[config.mk]
export PLATFORM = asap7
export DESIGN_NAME = uart_alici_fifo_flat
export DESIGN_NICKNAME = d
export VERILOG_FILES = /design/src/rtl/uart_alici_fifo_if.sv /design/src/rtl/uart_alici_fifo.sv /design/src/flat_wrapper.sv
export SDC_FILE = /design/constraint.sdc
export NUM_CORES = 1
export LEC_CHECK = 0
export ABC_AREA = 1
export BUFFER_PORTS_ARGS = -buffer_cell BUFx2_ASAP7_75t_R
export CELL_PAD_IN_SITES_DETAIL_PLACEMENT = 0
export CELL_PAD_IN_SITES_GLOBAL_PLACEMENT = 1
export CORE_MARGIN = 1.5
export CORE_UTILIZATION = 45
export CORNER = WC
export DETAILED_ROUTE_END_ITERATION = 12
export PLACE_DENSITY = 0.8
export SYNTH_ARGS = -nofsm -noshare
export SYNTH_HDL_FRONTEND = slang
export SYNTH_SLANG_ARGS = --single-unit
[constraint.sdc]
# times in ps, capacitances in fF
create_clock -name clk_i -period 536 [get_ports clk_i]
set_input_delay 107.2 -clock clk_i [delete_from_list [all_inputs] [get_ports clk_i]]
set_output_delay 107.2 -clock clk_i [all_outputs]
set_load 2 [all_outputs]
[src/rtl/uart_alici_fifo_if.sv]
// -----------------------------------------------------------------------------
// uart_alici_fifo_if
//   Pop-side handshake between the UART receive FIFO and its consumer.
//   The receiver drives the head word, its error flags and the valid strobe;
//   the consumer drives ready. A word leaves the FIFO on any rising edge
//   where valid and ready are both high.
//
//   Signals
//     veri_o          head-of-FIFO data word
//     parite_hata_o   head word was received with a parity error
//     cerceve_hata_o  head word was received with a stop-bit (frame) error
//     veri_gecerli_o  FIFO holds at least one word
//     veri_hazir_i    consumer accepts the head word
//
//   Modports
//     master  receiver side (drives data/flags/valid, reads ready)
//     slave   consumer side (reads data/flags/valid, drives ready)
// -----------------------------------------------------------------------------
interface uart_alici_fifo_if #(
  parameter int VERI_BIT = 8
);

  logic [VERI_BIT-1:0] veri_o;
  logic                parite_hata_o;
  logic                cerceve_hata_o;
  logic                veri_gecerli_o;
  logic                veri_hazir_i;

  modport master (
    output veri_o,
    output parite_hata_o,
    output cerceve_hata_o,
    output veri_gecerli_o,
    input  veri_hazir_i
  );

  modport slave (
    input  veri_o,
    input  parite_hata_o,
    input  cerceve_hata_o,
    input  veri_gecerli_o,
    output veri_hazir_i
  );

endinterface : uart_alici_fifo_if

[src/rtl/uart_alici_fifo.sv]
// -----------------------------------------------------------------------------
// uart_alici_fifo
//   UART receiver with a receive FIFO for the peripheral subsystem.
//   Configurable data width, optional even/odd parity and one or two stop
//   bits. The serial line is brought in through a two-flop synchroniser,
//   a start edge is confirmed at mid-bit (short glitches are rejected) and
//   every following bit is sampled at its centre. Received words, including
//   errored ones, are pushed into a first-word-fall-through FIFO together with
//   their parity and frame error flags.
//
//   Parameters
//     VERI_BIT    data bits per frame (5..9)
//     FIFO_DERIN  FIFO depth in words (power of two, >= 2)
//     SAYAC_W     width of the baud divider and bit-timing counter
//
//   Ports
//     clk_i           clock, rising edge
//     rst_i           synchronous active-high reset
//     rx_i            asynchronous serial input, idle high
//     baud_div_i      clock cycles per bit; values below 4 behave as 4
//     parite_mod_i    00/11 no parity, 01 even, 10 odd
//     durak_iki_i     1: two stop bits checked, 0: one
//     pop_if          FIFO head word, flags, valid/ready pop handshake
//     tasma_o         sticky overrun flag (word arrived while FIFO full)
//     hata_temizle_i  clears tasma_o
//     doluluk_o       number of words currently held in the FIFO
// -----------------------------------------------------------------------------
module uart_alici_fifo #(
  parameter int VERI_BIT   = 8,
  parameter int FIFO_DERIN = 8,
  parameter int SAYAC_W    = 16
) (
  input  logic                              clk_i,
  input  logic                              rst_i,
  input  logic                              rx_i,
  input  logic [SAYAC_W-1:0]                baud_div_i,
  input  logic [1:0]                        parite_mod_i,
  input  logic                              durak_iki_i,
  uart_alici_fifo_if.master                 pop_if,
  output logic                              tasma_o,
  input  logic                              hata_temizle_i,
  output logic [$clog2(FIFO_DERIN+1)-1:0]   doluluk_o
);

  localparam int PTR_W = $clog2(FIFO_DERIN);
  localparam int CNT_W = $clog2(FIFO_DERIN + 1);

  // Index of the last data bit, sized to the bit counter.
  localparam logic [3:0] SON_BIT = 4'(VERI_BIT - 1);

  typedef enum logic [2:0] {
    HAT_BEKLE,   // wait for the line to be seen high before arming
    BOSTA,       // idle, looking for a falling edge
    BASLA,       // start bit, confirmed at mid-bit
    VERI,        // data bits, LSB first
    PARITE,      // parity bit
    DURAK        // one or two stop bits
  } durum_t;

  typedef struct packed {
    logic [VERI_BIT-1:0] veri;
    logic                pe;
    logic                fe;
  } kelime_t;

  // ---------------------------------------------------------------------------
  // Receiver state
  // ---------------------------------------------------------------------------
  logic                rx_m;
  logic                rx_s;
  durum_t              durum;
  logic [SAYAC_W-1:0]  sayac;
  logic [3:0]          bit_say;
  logic [SAYAC_W-1:0]  div_l;
  logic [1:0]          par_mod_l;
  logic                iki_l;
  logic [VERI_BIT-1:0] veri_sr;
  logic                par_hata_r;
  logic                cer_hata_r;

  // Word handed to the FIFO one cycle after the final stop-bit sample.
  logic                push_r;
  kelime_t             push_kelime;

  logic [SAYAC_W-1:0]  div_eff;
  logic                yari_zamani;
  logic                bit_zamani;
  logic                par_acik;

  // Dividers below 4 leave too little room for a mid-bit sample point.
  assign div_eff     = (baud_div_i < SAYAC_W'(4)) ? SAYAC_W'(4) : baud_div_i;
  assign yari_zamani = (sayac == (div_l >> 1) - SAYAC_W'(1));
  assign bit_zamani  = (sayac == div_l - SAYAC_W'(1));
  assign par_acik    = (par_mod_l == 2'b01) || (par_mod_l == 2'b10);

  always_ff @(posedge clk_i) begin
    // NOTE: every register in a clocked block is assigned with <= so all of
    // them update together from the values present before the edge.
    if (rst_i) begin
      rx_m        <= 1'b1;
      rx_s        <= 1'b1;
      durum       <= HAT_BEKLE;
      sayac       <= '0;
      bit_say     <= '0;
      div_l       <= SAYAC_W'(4);
      par_mod_l   <= 2'b00;
      iki_l       <= 1'b0;
      veri_sr     <= '0;
      par_hata_r  <= 1'b0;
      cer_hata_r  <= 1'b0;
      push_r      <= 1'b0;
      push_kelime <= '0;
    end else begin
      rx_m   <= rx_i;
      rx_s   <= rx_m;
      push_r <= 1'b0;

      case (durum)
        HAT_BEKLE: begin
          if (rx_s) durum <= BOSTA;
        end

        BOSTA: begin
          if (!rx_s) begin
            // Configuration is frozen for the whole frame from here on.
            durum     <= BASLA;
            sayac     <= '0;
            div_l     <= div_eff;
            par_mod_l <= parite_mod_i;
            iki_l     <= durak_iki_i;
          end
        end

        BASLA: begin
          if (yari_zamani) begin
            sayac      <= '0;
            bit_say    <= '0;
            cer_hata_r <= 1'b0;
            // A line already back high at mid-start was only a glitch.
            durum      <= rx_s ? BOSTA : VERI;
          end else begin
            sayac <= sayac + SAYAC_W'(1);
          end
        end

        VERI: begin
          if (bit_zamani) begin
            sayac   <= '0;
            veri_sr <= {rx_s, veri_sr[VERI_BIT-1:1]};
            if (bit_say == SON_BIT) begin
              bit_say    <= '0;
              par_hata_r <= 1'b0;
              durum      <= par_acik ? PARITE : DURAK;
            end else begin
              bit_say <= bit_say + 4'd1;
            end
          end else begin
            sayac <= sayac + SAYAC_W'(1);
          end
        end

        PARITE: begin
          if (bit_zamani) begin
            sayac      <= '0;
            // Even mode expects XOR of data and parity bit to be 0, odd mode 1.
            par_hata_r <= (^veri_sr) ^ rx_s ^ (par_mod_l == 2'b10);
            durum      <= DURAK;
          end else begin
            sayac <= sayac + SAYAC_W'(1);
          end
        end

        DURAK: begin
          if (bit_zamani) begin
            sayac <= '0;
            if (!iki_l || bit_say[0]) begin
              push_r           <= 1'b1;
              push_kelime.veri <= veri_sr;
              push_kelime.pe   <= par_hata_r;
              push_kelime.fe   <= cer_hata_r | ~rx_s;
              // A low final stop bit may be a break: rearm only after high.
              durum            <= rx_s ? BOSTA : HAT_BEKLE;
            end else begin
              cer_hata_r <= ~rx_s;
              bit_say    <= 4'd1;
            end
          end else begin
            sayac <= sayac + SAYAC_W'(1);
          end
        end

        default: durum <= HAT_BEKLE;
      endcase
    end
  end

  // ---------------------------------------------------------------------------
  // Receive FIFO (first-word-fall-through)
  // ---------------------------------------------------------------------------
  kelime_t            mem [FIFO_DERIN];
  logic [PTR_W-1:0]   wptr;
  logic [PTR_W-1:0]   rptr;
  logic [CNT_W-1:0]   say;

  logic               bos;
  logic               dolu;
  logic               pop;
  logic               push_ok;
  logic               tasma_yeni;

  assign bos        = (say == '0);
  assign dolu       = (say == CNT_W'(FIFO_DERIN));
  assign pop        = !bos && pop_if.veri_hazir_i;
  // A simultaneous pop frees the head slot, so a push into a full FIFO is
  // still accepted in that cycle.
  assign push_ok    = push_r && (!dolu || pop);
  assign tasma_yeni = push_r && dolu && !pop;

  // NOTE: the storage array has no reset; only pointers and count are reset,
  // and outputs are masked while the FIFO is empty.
  always_ff @(posedge clk_i) begin
    if (push_ok) mem[wptr] <= push_kelime;
  end

  always_ff @(posedge clk_i) begin
    if (rst_i) begin
      wptr    <= '0;
      rptr    <= '0;
      say     <= '0;
      tasma_o <= 1'b0;
    end else begin
      if (push_ok) wptr <= wptr + PTR_W'(1);
      if (pop)     rptr <= rptr + PTR_W'(1);

      case ({push_ok, pop})
        2'b10:   say <= say + CNT_W'(1);
        2'b01:   say <= say - CNT_W'(1);
        default: say <= say;
      endcase

      // A fresh overrun wins over a clear request in the same cycle.
      if (tasma_yeni)          tasma_o <= 1'b1;
      else if (hata_temizle_i) tasma_o <= 1'b0;
    end
  end

  assign doluluk_o             = say;
  assign pop_if.veri_gecerli_o = !bos;
  assign pop_if.veri_o         = bos ? '0 : mem[rptr].veri;
  assign pop_if.parite_hata_o  = bos ? 1'b0 : mem[rptr].pe;
  assign pop_if.cerceve_hata_o = bos ? 1'b0 : mem[rptr].fe;

endmodule : uart_alici_fifo

[src/flat_wrapper.sv]
// flat-port wrapper written by rule: the top's interface ports become plain ports
module uart_alici_fifo_flat 
#(
  parameter int VERI_BIT   = 8,
  parameter int FIFO_DERIN = 8,
  parameter int SAYAC_W    = 16
)
  (clk_i, rst_i, rx_i, baud_div_i, parite_mod_i, durak_iki_i, tasma_o, hata_temizle_i, doluluk_o, pop_if_veri_o, pop_if_parite_hata_o, pop_if_cerceve_hata_o, pop_if_veri_gecerli_o, pop_if_veri_hazir_i);
  uart_alici_fifo_if #(.VERI_BIT(VERI_BIT)) pop_if_i ();
  input  logic clk_i;
  input  logic rst_i;
  input  logic rx_i;
  input  logic [SAYAC_W-1:0] baud_div_i;
  input  logic [1:0] parite_mod_i;
  input  logic durak_iki_i;
  output logic tasma_o;
  input  logic hata_temizle_i;
  output logic [$clog2(FIFO_DERIN+1)-1:0] doluluk_o;
  output wire logic [$bits(pop_if_i.veri_o)-1:0] pop_if_veri_o;
  output wire logic [$bits(pop_if_i.parite_hata_o)-1:0] pop_if_parite_hata_o;
  output wire logic [$bits(pop_if_i.cerceve_hata_o)-1:0] pop_if_cerceve_hata_o;
  output wire logic [$bits(pop_if_i.veri_gecerli_o)-1:0] pop_if_veri_gecerli_o;
  input wire logic [$bits(pop_if_i.veri_hazir_i)-1:0] pop_if_veri_hazir_i;
  assign pop_if_veri_o = pop_if_i.veri_o;
  assign pop_if_parite_hata_o = pop_if_i.parite_hata_o;
  assign pop_if_cerceve_hata_o = pop_if_i.cerceve_hata_o;
  assign pop_if_veri_gecerli_o = pop_if_i.veri_gecerli_o;
  assign pop_if_i.veri_hazir_i = pop_if_veri_hazir_i;
  uart_alici_fifo #(.VERI_BIT(VERI_BIT), .FIFO_DERIN(FIFO_DERIN), .SAYAC_W(SAYAC_W)) u_core (.clk_i(clk_i), .rst_i(rst_i), .rx_i(rx_i), .baud_div_i(baud_div_i), .parite_mod_i(parite_mod_i), .durak_iki_i(durak_iki_i), .pop_if(pop_if_i), .tasma_o(tasma_o), .hata_temizle_i(hata_temizle_i), .doluluk_o(doluluk_o));
endmodule
==> results of run 1 <==
critical path: cells and delay by family (launching register included):
family / cells / cell delay (ps)
XOR/XNOR: 2 / 95
flip-flops: 1 / 105
AND/OR/NAND/NOR: 6 / 159
buffers and inverters: 4 / 148
AO/OA/AOI/OAI: 2 / 50
kinds of logic after synthesis:
kind of cell    Yosys count  synth area share
xor+xnor                 61            0.0720
fa+ha+maj                 2           0.00300
compound gates          349             0.254
simple gates            347             0.255
buf+inv                 176            0.0755
flops                   159             0.340
timing repair:
item,CTS,global route
setup buffers,7,3
gates cloned,1,1
endpoints found under the setup margin,54,54
gates resized for setup,38,12
pin swaps,22,12
Yosys cell counts (25+ instances only):
master      n  area (µm²)
XOR2x2     48        7.70
AOI21x1    65        7.58
OA21x2     70        7.14
INVx1     112        4.90
NOR2x1    122        10.7
NAND2x1    95        8.31
NAND3x1    28        4.49
DFFHQNx1  159        46.4
OAI21x1    33        3.85
AND3x1     25        2.19
BUFx2      48        3.50
AO21x1    177        15.5
state kept, by name, summed over array words and instances (netlist names), 3 cells and up, named ones only:
register	count
u_core.rptr	3
u_core.veri_sr	8
u_core.durum	3
u_core.sayac	16
u_core.wptr	3
u_core.push_kelime	10
u_core.bit_say	4
u_core.mem	80
u_core.doluluk_o	4
u_core.div_l	16
power by group through the flow:
stage	combinational [mW]	sequential [mW]	clock, mW
after floorplan	0.274	0.316	0
after global placement	0.354	0.318	0
after detailed placement	0.355	0.318	0
after CTS	0.374	0.308	0.273
after global routing	0.398	0.308	0.283
final	0.378	0.308	0.271
area by class of cell:
cell class / instances / area, µm² / share of cell area
Sequential cell: 159 / 46.4 / 0.293
Clock buffer: 17 / 3.37 / 0.0213
Tap cell: 126 / 3.67 / 0.0232
Timing Repair Buffer: 157 / 13.7 / 0.0868
Clock inverter: 15 / 4.53 / 0.0287
Multi-Input combinational cell: 760 / 81.3 / 0.514
Inverter: 116 / 5.28 / 0.0334
through the flow:
stage,std cells,hold WS (ps),power [mW],utilization,setup TNS [ps]
final,1350,14.4,0.957,0.537,-1488
after detailed placement,1306,70.3,0.672,0.498,-1619
after global routing,1350,5.80,0.990,0.537,-2467
after CTS,1346,11.1,0.955,0.533,-1501
after global placement,1306,69.6,0.671,0.498,-1415
after floorplan,1094,67.4,0.590,-,-515
metal layers:
metal  wire (µm)  vias up  track usage  share of wire
M7             0        -            0              0
M2          1100     4930        0.180           0.42
M5            46        2       0.0152          0.018
M1             -     3785            -              -
M3          1310      268        0.165           0.50
M4           145       45       0.0149          0.056
M6             0        0            0              0
how the worst min path moves through the flow:
stage | start | to | cells past startpoint
floorplan | u_core.rx_m | u_core.rx_s | 1
global placement | u_core.rx_m | u_core.rx_s | 1
detailed placement | u_core.rx_m | u_core.rx_s | 1
CTS | baud_div_i[1] | u_core.div_l[1] | 3
global route | rx_i | u_core.rx_m | 2
finish | rx_i | u_core.rx_m | 2
==> metrics, run 1 <==
worst setup margin=-38.0 ps; pre-CTS WS=-45.6 ps; global-route wire length before repair=4.19 mm; cell row count=63; Tmin final=574 ps; total net switching power=0.367 mW; Register-to-Register Path Depth=14; r2r startpoint=u_core.div_l[1]; post-route cell area=158 µm²; synthesized instance count=1,094; unique cell type count in the Yosys netlist=35; reg2reg setup slack=-38 ps; largest net degree at the start of global routing=28; Worst-Skew Late Latency=129 ps; All-Layer GR Usage=0.0776; clock buffer depth=2; total CTS buffers=17; vias=9,030; synthesized cell area=136 µm²; register area share after synthesis=0.340; required time worst endpoint=650 ps; DRT iter0 DRCs=121; Die Y=20.4 µm; Clock Skew=11.6 ps; Die W=20.4 µm; Worst Path Arrival=688 ps; Synth Flop Type=DFFHQNx1; I/O Pins=40; placed cell area=147 µm²; DRC viols=0; combinational power share=0.395; Port Buffers=39; synthesized flop and latch total=159; Initial Util=0.462; CP endpoint kind=flip-flop; most frequent cells in the layout=177 x AO21x1, 158 x DFFHQNx1, 120 x NOR2x1; post-synthesis average cell area=0.125 µm²; Post-Syn Nets=1,120; HPWL after DPL=1.95 mm; switching share of total power=0.384; Max Freq=1740 MHz; ys async rst share=0; Yosys warning total=1; failing checks=negative setup slack; CTS tree=done; # setup viols final=53; CP cell instances=BUFx6f, NAND2x2, NOR2x2, NAND2x2, BUFx2, XOR2x2, XOR2x2, NOR3x1, AOI21x1, BUFx6f, NOR3x2, BUFx3, NAND3x1, AOI21x1; crit path to=u_core.bit_say[2]; grt ovf=0; Avg Vias per Cell=6.69; crit share post-route=1.07; final hold viol count=0; Clock Power Share=0.283; vias in the first global route=8,605; Post-CTS Hold Buffers=0; sequential share of power=0.322; FILL cells=1,527; outcome=complete, but fails checks; slew margin rel.=0.571; gpl congestion=0.572; share of cells above drive strength 1=0.324; clk root buf=BUFx4; CTS Sinks=159; die area=416 µm²; unrepaired setup endpoints after global routing=yes; Worst Max-Slew Pin Slew=137 ps; DR pass1 iterations=4; area grow syn2layout=16.2%; CP max-delay cell=DFFHQNx1; nets=1,237; Pint=0.588 mW; Crit path largest cell delay=105 ps; Max Cap Viol=0; Reg clk slew, reported paths=28 ps; critical path launch point type=flip-flop; Routed Antenna Nets=0; Worst Path Max Fanout=4; RR Endpoint=u_core.bit_say[2]; Slew Viols, Final=0; commonest non-fill, non-tap cell in the layout=AO21x1; CP startpoint=u_core.div_l[1]; Worst IR Drop VDD=2.78 mV; Power Density=6050 mW/mm²; maximum level of the CTS H-tree=4; routed wire length=2.60 mm; hold crit path type=primary input to flip-flop; DR WL/cell=1.92 µm; core area=295 µm²; ANT cells=0; critical path type=flip-flop to flip-flop; Static Leakage=2260 nW
Power figures use the tool's default switching activity.
==> inputs of run 2 (changes only) <==
--- a/config.mk
+++ b/config.mk
@@ -9,6 +9,7 @@
 export BUFFER_PORTS_ARGS = -buffer_cell BUFx2_ASAP7_75t_R
 export CELL_PAD_IN_SITES_DETAIL_PLACEMENT = 0
 export CELL_PAD_IN_SITES_GLOBAL_PLACEMENT = 1
+export CORE_ASPECT_RATIO = 0.8
 export CORE_MARGIN = 1.5
 export CORE_UTILIZATION = 45
 export CORNER = WC
==> metrics, run 2 (synthesis results as in run 1) <==
Power Density=6180 mW/mm²; Worst-Skew Late Latency=128 ps; share of cells above drive strength 1=0.340; core area=298 µm²; routed wire length=2.72 mm; Post-CTS Hold Buffers=0; Die W=22.5 µm; critical path launch point type=flip-flop; I/O Pins=40; ANT cells=0; Crit path largest cell delay=82 ps; grt ovf=0; DRC viols=0; most flop-heavy register=u_core.mem; final hold viol count=0; Worst Path Max Fanout=5; All-Layer GR Usage=0.0798; worst setup margin=-39.0 ps; failing checks=negative setup slack; maximum level of the CTS H-tree=4; most frequent cells in the layout=176 x AO21x1, 158 x DFFHQNx1, 112 x NOR2x1; CP endpoint kind=flip-flop; Routed Antenna Nets=0; cell mode on critical path=NAND2x2; Setup TNS=-1293 ps; Avg Vias per Cell=6.86; reg2reg setup slack=-39 ps; DRT iter0 DRCs=150; M3 wire length=1.19 mm; Worst Max-Slew Pin Slew=165 ps; M2 wire length=1.24 mm; outcome=complete, but fails checks; power consumption=0.975 mW; area grow syn2layout=16.0%; # setup viols final=53; hold wc startpoint=rx_i; die area=417 µm²; Initial Util=0.457; critical path type=flip-flop to flip-flop; max reg flops=80; cell row count=57; vias=9,267; Worst Path Arrival=673 ps; CP cell instances=BUFx6f, NAND2x2, NOR2x2, NAND2x2, XNOR2x2, NOR2x1, NAND2x1, NOR2x1, NAND2x2, NOR2x2, NAND2x2, BUFx3, AOI21x1, NAND3x1, AOI21x1; CTS tree=done; largest net degree at the start of global routing=41; Port Buffers=39; clk root buf=BUFx4; post-layout util=0.529; hold endpoint=u_core.rx_m; M4 wire length=245 µm; total CTS buffers=17; global-route wire length before repair=4.31 mm; HPWL after DPL=1.95 mm; unrepaired setup endpoints after global routing=yes; Static Leakage=2300 nW; Die Y=18.6 µm; crit share post-route=1.07; Register-to-Register Path Depth=15; Slew Viols, Final=0; CP startpoint=u_core.div_l[1]; Tmin final=575 ps; WHS Path Cells=2; hold crit path type=primary input to flip-flop; pre-CTS WS=-47.1 ps; gpl congestion=0.576; DR pass1 iterations=4; Max Freq=1740 MHz; Reg clk slew, reported paths=26 ps; DR WL/cell=2.01 µm; slew margin rel.=0.486; commonest non-fill, non-tap cell in the layout=AO21x1; Worst IR Drop VDD=2.88 mV; Max Cap Viol=0; Clock Skew=11.0 ps; r2r startpoint=u_core.div_l[1]; largest registers=u_core.mem x80, u_core.div_l x16, u_core.sayac x16; CTS Sinks=159; CP max-delay cell=DFFHQNx1; clock buffer depth=2; nets=1,250; required time worst endpoint=634 ps; RR Endpoint=u_core.durum[0]; vias in the first global route=8,494
## run 2: cell types whose count changed in the layout (fill, tap and decap cells not counted), sizes merged
cell	delta
NOR2	+1
NAND2	-1
CKINVDC	-9
BUF	+19
INV	+3
## run 2: through the flow
stage,area (µm²),hold WS [ps],cells
floorplan,137,67.4,1094
global placement,147,67.6,1294
detailed placement,147,67.8,1294
CTS,157,10.1,1344
global route,158,6.01,1351
finish,158,14.7,1351
## run 2: critical path, delay by kind of cell, from the launching register on
kind	cells	cell delay (ps)
flip-flops	1	82
XOR/XNOR	1	63
AND/OR/NAND/NOR	10	266
buffers and inverters	2	75
AO/OA/AOI/OAI	2	57
## run 2: repair_timing
item	4_1_cts	5_1_grt
gates resized for setup	51	15
setup buffers	15	5
pin swaps	39	36
endpoints found under the setup margin	55	54
gates cloned	3	2
## run 2: how the worst max path moves through the flow
stage,end,slack (ps)
after floorplan,u_core.push_kelime[5],-23
after global placement,u_core.push_kelime[0],-44
after detailed placement,u_core.push_kelime[6],-47
after CTS,pop_if_veri_o[5],-34
after global routing,pop_if_veri_o[5],-58
final,u_core.durum[0],-39
## run 2: power by group
part | total (mW) | switching, mW | internal [mW] | leakage (nW)
Sequential | 0.308 | 0.0106 | 0.297 | 471
Clock | 0.271 | 0.117 | 0.154 | 116
Combinational | 0.396 | 0.221 | 0.173 | 1710
Total | 0.975 | 0.349 | 0.625 | 2300
## run 2: layer usage
layer  global-route usage  share of wire  vias to the layer above
M2                  0.212           0.46                     5047
M6                      0              0                        0
M5                 0.0131          0.012                        0
M1                      -              -                     3810
M7                      0              0                        -
M4                 0.0227          0.090                       31
M3                  0.142           0.44                      379
## run 2: final cells by class
cell class,count,area (µm²)
fill,1479,140
multi-input combinational,760,81.6
sequential,159,46.4
timing repair buffer,170,14.9
inverter,116,5.31
clock buffer,23,4.75
tap,114,3.32
clock inverter,9,1.60
